==> config.mk <==
export PLATFORM = ihp-sg13g2
export DESIGN_NAME = issue_queue_dual_flat
export DESIGN_NICKNAME = d
export VERILOG_FILES = /design/src/rtl/issue_queue_dual_if.sv /design/src/rtl/issue_queue_dual.sv /design/src/flat_wrapper.sv
export SDC_FILE = /design/constraint.sdc
export NUM_CORES = 2
export LEC_CHECK = 0
export BUFFER_PORTS_ARGS = -buffer_cell sg13g2_buf_1
export CAP_MARGIN = 40
export CELL_PAD_IN_SITES_DETAIL_PLACEMENT = 1
export CELL_PAD_IN_SITES_GLOBAL_PLACEMENT = 1
export CORE_AREA = 20 20 484 487
export CTS_BUF_LIST = sg13g2_buf_4
export CTS_CLUSTER_DIAMETER = 60
export CTS_CLUSTER_SIZE = 4
export DETAILED_ROUTE_END_ITERATION = 8
export DIE_AREA = 0 0 504 507
export GPL_ROUTABILITY_DRIVEN = 0
export GPL_TIMING_DRIVEN = 1
export HOLD_SLACK_MARGIN = 0.12
export PLACE_DENSITY_LB_ADDON = 0.1
export SLEW_MARGIN = 20
export SYNTH_ARGS = -nofsm -noshare
export SYNTH_HDL_FRONTEND = slang
export SYNTH_SLANG_ARGS = --single-unit
==> constraint.sdc <==
create_clock -name clk -period 4.45 [get_ports clk]
set_clock_uncertainty 0.1 [all_clocks]
set_input_delay 1.1125 -clock clk [delete_from_list [all_inputs] [get_ports clk]]
set_output_delay 1.1125 -clock clk [all_outputs]
set_load 0.01 [all_outputs]
==> src/rtl/issue_queue_dual_if.sv <==
// issue_queue_dual_if
//   Bundles every handshake/bus signal of issue_queue_dual.
//   slave  : the issue queue itself.
//   master : the surrounding pipeline (decode, forwarding network, RF, EX).
//
//   Signal groups:
//     in_*     decoded instruction pair, in_valid[1] implies in_valid[0]
//     fwd_*    NFWD forwarding channels, channel 0 youngest / highest priority
//     rf_*     four combinational register-file read ports
//     ex0_*    pipe 0 (ALU/branch) output stage
//     ex1_*    pipe 1 (AG) output stage
//     ex_older pipe index holding the older instruction of a dual issue
//     *_cnt    performance counters
//
//   Valid/ready semantics (all handshakes): a transfer happens on a rising
//   clock edge where valid and ready are both 1. While valid is 1 and ready
//   is 0, the producer holds valid and the whole payload stable. The input
//   side accepts the pair as a unit: in_ready only says two entries are free.
interface issue_queue_dual_if #(
  parameter int NFWD = 4,
  parameter int DW   = 32,
  parameter int PCW  = 32,
  parameter int DCW  = 64
);
  logic [1:0]        in_valid;
  logic              in_ready;
  logic [PCW-1:0]    in0_pc, in1_pc, in0_npc, in1_npc;
  logic [DCW-1:0]    in0_dec, in1_dec;

  logic [NFWD-1:0]   fwd_we;
  logic [NFWD-1:0]   fwd_done;
  logic [NFWD*5-1:0] fwd_addr;
  logic [NFWD*DW-1:0] fwd_data;

  logic [4*5-1:0]    rf_raddr;
  logic [4*DW-1:0]   rf_rdata;

  logic              ex0_valid, ex0_ready;
  logic [PCW-1:0]    ex0_pc, ex0_npc;
  logic [DCW-1:0]    ex0_dec;
  logic [DW-1:0]     ex0_opa, ex0_opb;

  logic              ex1_valid, ex1_ready;
  logic [PCW-1:0]    ex1_pc, ex1_npc;
  logic [DCW-1:0]    ex1_dec;
  logic [DW-1:0]     ex1_opa, ex1_opb;

  logic              ex_older;
  logic [31:0]       stall_cnt, dual_cnt;

  modport slave (
    input  in_valid, in0_pc, in1_pc, in0_npc, in1_npc, in0_dec, in1_dec,
    input  fwd_we, fwd_done, fwd_addr, fwd_data, rf_rdata, ex0_ready, ex1_ready,
    output in_ready, rf_raddr,
    output ex0_valid, ex0_pc, ex0_npc, ex0_dec, ex0_opa, ex0_opb,
    output ex1_valid, ex1_pc, ex1_npc, ex1_dec, ex1_opa, ex1_opb,
    output ex_older, stall_cnt, dual_cnt
  );

  modport master (
    output in_valid, in0_pc, in1_pc, in0_npc, in1_npc, in0_dec, in1_dec,
    output fwd_we, fwd_done, fwd_addr, fwd_data, rf_rdata, ex0_ready, ex1_ready,
    input  in_ready, rf_raddr,
    input  ex0_valid, ex0_pc, ex0_npc, ex0_dec, ex0_opa, ex0_opb,
    input  ex1_valid, ex1_pc, ex1_npc, ex1_dec, ex1_opa, ex1_opb,
    input  ex_older, stall_cnt, dual_cnt
  );
endinterface

==> src/rtl/issue_queue_dual.sv <==
// issue_queue_dual
//   DEPTH-entry in-order issue queue feeding two registered output stages:
//   pipe 0 (ALU/branch) and pipe 1 (AG). Operands of the two oldest entries
//   are resolved against NFWD forwarding channels and the register file;
//   up to two instructions issue per cycle, strictly in program order.
//
//   Ports:
//     clk    clock
//     rst_n  asynchronous active-low reset
//     flush  synchronous clear of queue and output stages
//     bus    issue_queue_dual_if.slave (input pair, forwarding, RF, EX stages)
//
//   Optional feature: define ISSUE_PERF_CNT_EN to build the stall/dual
//   performance counters; otherwise stall_cnt and dual_cnt read 0.
//
//   Decode bus fields used here:
//     [3:0] insttype  [8:4] rs  [13:9] rt  [14] rs valid  [15] rt valid
//     [16] write enable  [21:17] write address
module issue_queue_dual #(
  parameter int DEPTH = 4,
  parameter int NFWD  = 4,
  parameter int DW    = 32,
  parameter int PCW   = 32,
  parameter int DCW   = 64
) (
  input  logic                clk,
  input  logic                rst_n,
  input  logic                flush,
  issue_queue_dual_if.slave   bus
);

  localparam int AW = $clog2(DEPTH);
  localparam int CW = AW + 1;

  localparam int DC_INSTTYPE = 0;
  localparam int DC_RS       = 4;
  localparam int DC_RT       = 9;
  localparam int DC_RSV      = 14;
  localparam int DC_RTV      = 15;
  localparam int DC_WE       = 16;
  localparam int DC_WA       = 17;
  localparam logic [3:0] INSTTYPE_AG = 4'd2;

  // Storage
  logic [PCW-1:0] pc_mem  [DEPTH];
  logic [PCW-1:0] npc_mem [DEPTH];
  logic [DCW-1:0] dec_mem [DEPTH];

  logic [AW-1:0] head, tail, head1, tail1;
  logic [CW-1:0] count;

  logic           ex0_valid_q, ex1_valid_q, older_q;
  logic [PCW-1:0] ex0_pc_q, ex0_npc_q, ex1_pc_q, ex1_npc_q;
  logic [DCW-1:0] ex0_dec_q, ex1_dec_q;
  logic [DW-1:0]  ex0_opa_q, ex0_opb_q, ex1_opa_q, ex1_opb_q;

  // Returns {ready, value}. The first matching channel in ascending order
  // wins, so a younger producer shadows an older one for the same register.
  function automatic logic [DW:0] resolve(
    input logic              v,
    input logic [4:0]        a,
    input logic [DW-1:0]     rf,
    input logic [NFWD-1:0]   we,
    input logic [NFWD-1:0]   done,
    input logic [NFWD*5-1:0] addr,
    input logic [NFWD*DW-1:0] data
  );
    logic [DW:0] res;
    logic        hit;
    res = {1'b1, rf};
    hit = 1'b0;
    if (!v || a == 5'd0) begin
      res = {1'b1, {DW{1'b0}}};
    end else begin
      for (int i = 0; i < NFWD; i++) begin
        if (!hit && we[i] && addr[i*5 +: 5] == a) begin
          hit = 1'b1;
          res = {done[i], data[i*DW +: DW]};
        end
      end
    end
    return res;
  endfunction

  assign head1 = head + AW'(1);
  assign tail1 = tail + AW'(1);

  logic [DCW-1:0] d0, d1;
  assign d0 = dec_mem[head];
  assign d1 = dec_mem[head1];

  assign bus.rf_raddr = {d1[DC_RT +: 5], d1[DC_RS +: 5], d0[DC_RT +: 5], d0[DC_RS +: 5]};

  logic [DW:0] r_ha, r_hb, r_na, r_nb;
  assign r_ha = resolve(d0[DC_RSV], d0[DC_RS +: 5], bus.rf_rdata[0*DW +: DW],
                        bus.fwd_we, bus.fwd_done, bus.fwd_addr, bus.fwd_data);
  assign r_hb = resolve(d0[DC_RTV], d0[DC_RT +: 5], bus.rf_rdata[1*DW +: DW],
                        bus.fwd_we, bus.fwd_done, bus.fwd_addr, bus.fwd_data);
  assign r_na = resolve(d1[DC_RSV], d1[DC_RS +: 5], bus.rf_rdata[2*DW +: DW],
                        bus.fwd_we, bus.fwd_done, bus.fwd_addr, bus.fwd_data);
  assign r_nb = resolve(d1[DC_RTV], d1[DC_RT +: 5], bus.rf_rdata[3*DW +: DW],
                        bus.fwd_we, bus.fwd_done, bus.fwd_addr, bus.fwd_data);

  // Issue selection
  logic       h_ag, n_ag, dep, issue_h, issue_n;
  logic [1:0] pipe_free;
  logic       ld0, ld1, use_n0, use_n1;

  always_comb begin
    h_ag      = (d0[DC_INSTTYPE +: 4] == INSTTYPE_AG);
    n_ag      = (d1[DC_INSTTYPE +: 4] == INSTTYPE_AG);
    pipe_free = {!ex1_valid_q || bus.ex1_ready, !ex0_valid_q || bus.ex0_ready};
    // head+1 must not read what the head writes in the same cycle
    dep = d0[DC_WE] && (d0[DC_WA +: 5] != 5'd0) &&
          ((d1[DC_RSV] && d1[DC_RS +: 5] == d0[DC_WA +: 5]) ||
           (d1[DC_RTV] && d1[DC_RT +: 5] == d0[DC_WA +: 5]));
    issue_h = (count != '0) && r_ha[DW] && r_hb[DW] && pipe_free[h_ag];
    issue_n = issue_h && (count >= CW'(2)) && r_na[DW] && r_nb[DW] &&
              (n_ag != h_ag) && pipe_free[n_ag] && !dep;
    ld0    = (issue_h && !h_ag) || (issue_n && !n_ag);
    ld1    = (issue_h && h_ag)  || (issue_n && n_ag);
    // a pipe not fed by the head can only be fed by head+1
    use_n0 = !(issue_h && !h_ag);
    use_n1 = !(issue_h && h_ag);
  end

  // Enqueue/dequeue bookkeeping
  logic          in_ready_w, enq;
  logic [CW-1:0] n_enq, n_deq;

  assign in_ready_w = (count <= CW'(DEPTH - 2));
  assign bus.in_ready = in_ready_w;
  assign enq   = bus.in_valid[0] && in_ready_w;
  assign n_enq = !enq ? CW'(0) : (bus.in_valid[1] ? CW'(2) : CW'(1));
  assign n_deq = CW'(issue_h) + CW'(issue_n);

  always_ff @(posedge clk) begin
    if (enq && !flush) begin
      pc_mem[tail]  <= bus.in0_pc;
      npc_mem[tail] <= bus.in0_npc;
      dec_mem[tail] <= bus.in0_dec;
      if (bus.in_valid[1]) begin
        pc_mem[tail1]  <= bus.in1_pc;
        npc_mem[tail1] <= bus.in1_npc;
        dec_mem[tail1] <= bus.in1_dec;
      end
    end
  end

  always_ff @(posedge clk or negedge rst_n) begin
    if (!rst_n) begin
      head        <= '0;
      tail        <= '0;
      count       <= '0;
      ex0_valid_q <= 1'b0;
      ex1_valid_q <= 1'b0;
      older_q     <= 1'b0;
      ex0_pc_q    <= '0;
      ex0_npc_q   <= '0;
      ex0_dec_q   <= '0;
      ex0_opa_q   <= '0;
      ex0_opb_q   <= '0;
      ex1_pc_q    <= '0;
      ex1_npc_q   <= '0;
      ex1_dec_q   <= '0;
      ex1_opa_q   <= '0;
      ex1_opb_q   <= '0;
    end else if (flush) begin
      head        <= '0;
      tail        <= '0;
      count       <= '0;
      ex0_valid_q <= 1'b0;
      ex1_valid_q <= 1'b0;
      older_q     <= 1'b0;
    end else begin
      head  <= head + AW'(n_deq);
      tail  <= tail + AW'(n_enq);
      count <= count + n_enq - n_deq;

      if (ld0) begin
        ex0_valid_q <= 1'b1;
        ex0_pc_q    <= use_n0 ? pc_mem[head1]  : pc_mem[head];
        ex0_npc_q   <= use_n0 ? npc_mem[head1] : npc_mem[head];
        ex0_dec_q   <= use_n0 ? d1 : d0;
        ex0_opa_q   <= use_n0 ? r_na[DW-1:0] : r_ha[DW-1:0];
        ex0_opb_q   <= use_n0 ? r_nb[DW-1:0] : r_hb[DW-1:0];
      end else if (bus.ex0_ready) begin
        ex0_valid_q <= 1'b0;
        ex0_pc_q    <= '0;
        ex0_npc_q   <= '0;
        ex0_dec_q   <= '0;
        ex0_opa_q   <= '0;
        ex0_opb_q   <= '0;
      end

      if (ld1) begin
        ex1_valid_q <= 1'b1;
        ex1_pc_q    <= use_n1 ? pc_mem[head1]  : pc_mem[head];
        ex1_npc_q   <= use_n1 ? npc_mem[head1] : npc_mem[head];
        ex1_dec_q   <= use_n1 ? d1 : d0;
        ex1_opa_q   <= use_n1 ? r_na[DW-1:0] : r_ha[DW-1:0];
        ex1_opb_q   <= use_n1 ? r_nb[DW-1:0] : r_hb[DW-1:0];
      end else if (bus.ex1_ready) begin
        ex1_valid_q <= 1'b0;
        ex1_pc_q    <= '0;
        ex1_npc_q   <= '0;
        ex1_dec_q   <= '0;
        ex1_opa_q   <= '0;
        ex1_opb_q   <= '0;
      end

      if (issue_h) older_q <= issue_n ? h_ag : 1'b0;
    end
  end

  assign bus.ex0_valid = ex0_valid_q;
  assign bus.ex0_pc    = ex0_pc_q;
  assign bus.ex0_npc   = ex0_npc_q;
  assign bus.ex0_dec   = ex0_dec_q;
  assign bus.ex0_opa   = ex0_opa_q;
  assign bus.ex0_opb   = ex0_opb_q;
  assign bus.ex1_valid = ex1_valid_q;
  assign bus.ex1_pc    = ex1_pc_q;
  assign bus.ex1_npc   = ex1_npc_q;
  assign bus.ex1_dec   = ex1_dec_q;
  assign bus.ex1_opa   = ex1_opa_q;
  assign bus.ex1_opb   = ex1_opb_q;
  assign bus.ex_older  = older_q;

`ifdef ISSUE_PERF_CNT_EN
  logic [31:0] stall_q, dual_q;

  // Counters survive flush; only reset clears them.
  always_ff @(posedge clk or negedge rst_n) begin
    if (!rst_n) begin
      stall_q <= '0;
      dual_q  <= '0;
    end else if (!flush) begin
      if (count != '0 && !issue_h) stall_q <= stall_q + 32'd1;
      if (issue_n)                 dual_q  <= dual_q + 32'd1;
    end
  end

  assign bus.stall_cnt = stall_q;
  assign bus.dual_cnt  = dual_q;
`else
  assign bus.stall_cnt = '0;
  assign bus.dual_cnt  = '0;
`endif

endmodule

==> src/flat_wrapper.sv <==
// flat-port wrapper written by rule: the top's interface ports become plain ports
module issue_queue_dual_flat 
#(
  parameter int DEPTH = 4,
  parameter int NFWD  = 4,
  parameter int DW    = 32,
  parameter int PCW   = 32,
  parameter int DCW   = 64
)
  (clk, rst_n, flush, bus_in_valid, bus_in0_pc, bus_in1_pc, bus_in0_npc, bus_in1_npc, bus_in0_dec, bus_in1_dec, bus_fwd_we, bus_fwd_done, bus_fwd_addr, bus_fwd_data, bus_rf_rdata, bus_ex0_ready, bus_ex1_ready, bus_in_ready, bus_rf_raddr, bus_ex0_valid, bus_ex0_pc, bus_ex0_npc, bus_ex0_dec, bus_ex0_opa, bus_ex0_opb, bus_ex1_valid, bus_ex1_pc, bus_ex1_npc, bus_ex1_dec, bus_ex1_opa, bus_ex1_opb, bus_ex_older, bus_stall_cnt, bus_dual_cnt);
  issue_queue_dual_if #(.NFWD(NFWD), .DW(DW), .PCW(PCW), .DCW(DCW)) bus_i ();
  input  logic clk;
  input  logic rst_n;
  input  logic flush;
  input wire logic [$bits(bus_i.in_valid)-1:0] bus_in_valid;
  input wire logic [$bits(bus_i.in0_pc)-1:0] bus_in0_pc;
  input wire logic [$bits(bus_i.in1_pc)-1:0] bus_in1_pc;
  input wire logic [$bits(bus_i.in0_npc)-1:0] bus_in0_npc;
  input wire logic [$bits(bus_i.in1_npc)-1:0] bus_in1_npc;
  input wire logic [$bits(bus_i.in0_dec)-1:0] bus_in0_dec;
  input wire logic [$bits(bus_i.in1_dec)-1:0] bus_in1_dec;
  input wire logic [$bits(bus_i.fwd_we)-1:0] bus_fwd_we;
  input wire logic [$bits(bus_i.fwd_done)-1:0] bus_fwd_done;
  input wire logic [$bits(bus_i.fwd_addr)-1:0] bus_fwd_addr;
  input wire logic [$bits(bus_i.fwd_data)-1:0] bus_fwd_data;
  input wire logic [$bits(bus_i.rf_rdata)-1:0] bus_rf_rdata;
  input wire logic [$bits(bus_i.ex0_ready)-1:0] bus_ex0_ready;
  input wire logic [$bits(bus_i.ex1_ready)-1:0] bus_ex1_ready;
  output wire logic [$bits(bus_i.in_ready)-1:0] bus_in_ready;
  output wire logic [$bits(bus_i.rf_raddr)-1:0] bus_rf_raddr;
  output wire logic [$bits(bus_i.ex0_valid)-1:0] bus_ex0_valid;
  output wire logic [$bits(bus_i.ex0_pc)-1:0] bus_ex0_pc;
  output wire logic [$bits(bus_i.ex0_npc)-1:0] bus_ex0_npc;
  output wire logic [$bits(bus_i.ex0_dec)-1:0] bus_ex0_dec;
  output wire logic [$bits(bus_i.ex0_opa)-1:0] bus_ex0_opa;
  output wire logic [$bits(bus_i.ex0_opb)-1:0] bus_ex0_opb;
  output wire logic [$bits(bus_i.ex1_valid)-1:0] bus_ex1_valid;
  output wire logic [$bits(bus_i.ex1_pc)-1:0] bus_ex1_pc;
  output wire logic [$bits(bus_i.ex1_npc)-1:0] bus_ex1_npc;
  output wire logic [$bits(bus_i.ex1_dec)-1:0] bus_ex1_dec;
  output wire logic [$bits(bus_i.ex1_opa)-1:0] bus_ex1_opa;
  output wire logic [$bits(bus_i.ex1_opb)-1:0] bus_ex1_opb;
  output wire logic [$bits(bus_i.ex_older)-1:0] bus_ex_older;
  output wire logic [$bits(bus_i.stall_cnt)-1:0] bus_stall_cnt;
  output wire logic [$bits(bus_i.dual_cnt)-1:0] bus_dual_cnt;
  assign bus_i.in_valid = bus_in_valid;
  assign bus_i.in0_pc = bus_in0_pc;
  assign bus_i.in1_pc = bus_in1_pc;
  assign bus_i.in0_npc = bus_in0_npc;
  assign bus_i.in1_npc = bus_in1_npc;
  assign bus_i.in0_dec = bus_in0_dec;
  assign bus_i.in1_dec = bus_in1_dec;
  assign bus_i.fwd_we = bus_fwd_we;
  assign bus_i.fwd_done = bus_fwd_done;
  assign bus_i.fwd_addr = bus_fwd_addr;
  assign bus_i.fwd_data = bus_fwd_data;
  assign bus_i.rf_rdata = bus_rf_rdata;
  assign bus_i.ex0_ready = bus_ex0_ready;
  assign bus_i.ex1_ready = bus_ex1_ready;
  assign bus_in_ready = bus_i.in_ready;
  assign bus_rf_raddr = bus_i.rf_raddr;
  assign bus_ex0_valid = bus_i.ex0_valid;
  assign bus_ex0_pc = bus_i.ex0_pc;
  assign bus_ex0_npc = bus_i.ex0_npc;
  assign bus_ex0_dec = bus_i.ex0_dec;
  assign bus_ex0_opa = bus_i.ex0_opa;
  assign bus_ex0_opb = bus_i.ex0_opb;
  assign bus_ex1_valid = bus_i.ex1_valid;
  assign bus_ex1_pc = bus_i.ex1_pc;
  assign bus_ex1_npc = bus_i.ex1_npc;
  assign bus_ex1_dec = bus_i.ex1_dec;
  assign bus_ex1_opa = bus_i.ex1_opa;
  assign bus_ex1_opb = bus_i.ex1_opb;
  assign bus_ex_older = bus_i.ex_older;
  assign bus_stall_cnt = bus_i.stall_cnt;
  assign bus_dual_cnt = bus_i.dual_cnt;
  issue_queue_dual #(.DEPTH(DEPTH), .NFWD(NFWD), .DW(DW), .PCW(PCW), .DCW(DCW)) u_core (.clk(clk), .rst_n(rst_n), .flush(flush), .bus(bus_i));
endmodule
==> reports/metrics.yaml <==
p_leak_nw: 5300
start_kind: "register"
rr_endpoint: "u_core.bus.ex0_dec[52]"
synth.distinct_cells: 38
synth_area_sq_um: 107000
powerDensity_nw_per_um2: 294
antenna_found_initial: 13
grt_pass1_vias: 60600
final_max_slew_viol_count: 0
hpwl_um: 298000
die_y_um: 507
outcome: "finished with violations"
slew_headroom_pct: 66.6
nets: 9491
rows: 122
postCtsHoldBufs: 0
synth.largest_area_cell: "dfrbpq_1"
period_share_pct: 95.0
criticalPathCategory: "reg -> reg"
cp.required_ns: 4.87
cp-end-kind: "register"
synth-seq-cells: 903
cap_violations: 0
dieWidth_um: 504
tapCellCount: 0
synth.area.top_cells: "dfrbpq_1 (41%), a21oi_1 (9.2%), o21ai_1 (6.5%)"
cts.clk_slew.worst_paths_ns: 0.04
placed_area_sq_um: 119000
violations: "max-fanout violations"
dp_cells: 8630
yosys_warnings: 1
postLayoutCellArea_sq_um: 124000
fill_cells: 14900
ys.flop_type: "dfrbpq_1"
clkLatencyLatePin_ns: 0.68
grt_pass1_wl_um: 515000
grt_start_max_net_pins: 17
p_int_mw: 23.9
cp-endpoint: "u_core.bus.ex0_dec[52]"
rsz0062_at_grt: "false"
vdd_ir_drop_max_uv: 9690
fin_setup_tns_ns: 0
syn_avg_cell_area_sq_um: 15.5
power_switching_mw: 12.5
min_path_type: "reg -> reg"
synth_most_common_cell: "a21oi_1"
drv_fanout: 1
root_buffer: "buf_4"
fin_util_pct: 57.8
via_count: 60200
viasPerCell: 6.70
crit_arrival_ns: 4.64
portBuffers: 951
layout_min_cycle_time_ns: 4.23
fmax_ghz: 0.236
swShare_pct: 34.4
wirelength_um: 362000
grt_usage_pct: 17.6
die-area_sq_um: 256000
cts_resized: 0
yosysSeqAreaShare_pct: 41.4
netlist_instances: 6873
path_cells: "buf_1 > mux4_1 > xor2_1 > nor4_2 > a221oi_1 > a221oi_1 > o21ai_1 > nor4_2 > a221oi_1 > nor2_2 > buf_8 > buf_2 > buf_1 > mux2_1"
cts_tree: "built"
drtPass1Iterations: 5
synth_top_area_share_pct: 41.4
postCtsSetupRepairBufs: 0
htree_levels: 6
drtIter0Drc: 4705
worst_pin_slew_ns: 0.838
cpMaxStageDelayCell: "mux4_1"
io_pins: 1019
cpPeakStageDelay_ns: 0.43
syn2layout_area_growth_pct: 15.8
setup_viol: 0
cts_buffers: 312
layoutNonFillerInstCount: 8986
ant_nets: 0
p_comb_share_pct: 38.9
reg2reg_slack_ns: 0.22
hold_viol: 0
synth_common_cells: "a21oi_1 (1,081), dfrbpq_1 (903), o21ai_1 (760)"
drc: 0
cts.sinks: 903
cp-startpoint: "u_core.head[1]"
cp_common_cell: "a221oi_1"
core_region_area_sq_um: 214000
p_clk_share_pct: 14.4
p_seq_share_pct: 46.7
overflow: 0
reg2reg_from: "u_core.head[1]"
clk_path_buf_depth: 4
drive_gt1_share_pct: 5.20
r2r_cells: 14
start_util_pct: 49.9
post_drt_wl_per_cell_um: 40.3
path_max_fanout: 8
state kept, by name, summed over array words and instances, names as in the netlist, 2 cells and up:
signal / count
u_core.bus.ex1_npc: 32
u_core.bus.ex0_opa: 32
u_core.bus.ex1_opa: 32
u_core.head: 2
u_core.npc_mem: 128
u_core.tail: 2
u_core.bus.ex0_dec: 64
u_core.bus.ex0_opb: 32
u_core.bus.ex1_opb: 32
u_core.dec_mem: 256
u_core.bus.ex0_npc: 32
u_core.bus.ex0_pc: 32
u_core.count: 3
u_core.bus.ex1_pc: 32
u_core.bus.ex1_dec: 61
u_core.pc_mem: 128
final cells by class:
type | instances | area (sq um) | area share (%)
Antenna cell | 4 | 21.8 | 0.0176
Clock buffer | 337 | 4890 | 3.95
Clock inverter | 15 | 92.5 | 0.0748
Inverter | 75 | 408 | 0.330
Multi-Input combinational cell | 5067 | 54800 | 44.3
Sequential cell | 903 | 44200 | 35.8
Tie cell | 579 | 4200 | 3.40
Timing Repair Buffer | 2006 | 15100 | 12.2
power groups by stage:
| stage | clock, mW | combinational [mW] | sequential [mW] |
|---|---|---|---|
| floorplan | 0 | 9.40 | 16.5 |
| global placement | 0 | 13.3 | 17.0 |
| detailed placement | 0 | 13.7 | 17.1 |
| CTS | 5.13 | 13.9 | 17.0 |
| global route | 5.55 | 15.2 | 17.2 |
| finish | 5.22 | 14.1 | 17.0 |
critical path, delay by kind of cell, from the launching register on:
family	cells	cell delay (ns)
and+or+nand+nor	3	0.90
AOI/OAI and AO/OA	4	1.13
DFF	1	0.34
buffers and inverters	4	0.81
muxes	2	0.65
xor gates and xnor gates	1	0.18
metrics by stage:
step | total power, mW | setup WS, ns | hold slack [ns]
floorplan | 25.9 | 1.22 | 0.162
global placement | 30.3 | 0.304 | 0.172
detailed placement | 30.8 | 0.0574 | 0.178
CTS | 36.0 | 0.228 | 0.188
global route | 38.0 | 0.0140 | 0.204
finish | 36.4 | 0.221 | 0.185
how the worst min path moves through the flow:
stage,from,depth (start not counted),end,slack [ns]
after floorplan,u_core.dec_mem[1][22],2,u_core.dec_mem[1][22],0.16
after global placement,u_core.dec_mem[1][56],2,u_core.dec_mem[1][56],0.17
after detailed placement,u_core.dec_mem[1][50],2,u_core.dec_mem[1][50],0.18
after CTS,u_core.dec_mem[1][49],2,u_core.dec_mem[1][49],0.19
after global routing,u_core.dec_mem[1][50],2,u_core.dec_mem[1][50],0.20
final,u_core.dec_mem[1][49],2,u_core.dec_mem[1][49],0.19
logic make-up after synthesis:
group           share of synthesized area, %
other cells                           0.0136
simple gates                            16.1
buf+inv                                 7.28
flops                                   41.4
mux                                     11.3
xor+xnor                                1.29
compound gates                          22.5
routing by layer:
metal | GRT usage, % | vias to the layer above | routed length (um)
Metal5 | 0.358 | - | 2450
Metal4 | 1.76 | 126 | 24400
Metal3 | 28.4 | 2543 | 162000
Metal2 | 41.2 | 28900 | 173000
Metal1 | - | 28700 | -
placed cells by master, fill, tap and decap left out, types with 4 or more instances in the layout:
cell and count:
nand3b_1 5, a221oi_1 237, buf_2 76, buf_4 351, and2_1 158, o21ai_1 760, nand4_1 25, a21oi_1 1081
mux2_1 313, and3_1 4, or2_1 66, xor2_1 56, nand2b_1 124, inv_2 6, buf_1 1900, xnor2_1 39
nor2b_1 383, nor2_1 433, a22oi_1 55, nor3_1 29, antennanp 4, and4_1 4, mux4_1 169, nor4_2 12
tielo 67, nand3_1 123, inv_1 84, nor4_1 10, tiehi 512, buf_8 16, dfrbpq_1 903, a21o_1 260
nand2_1 713
Power figures use the tool's default switching activity.
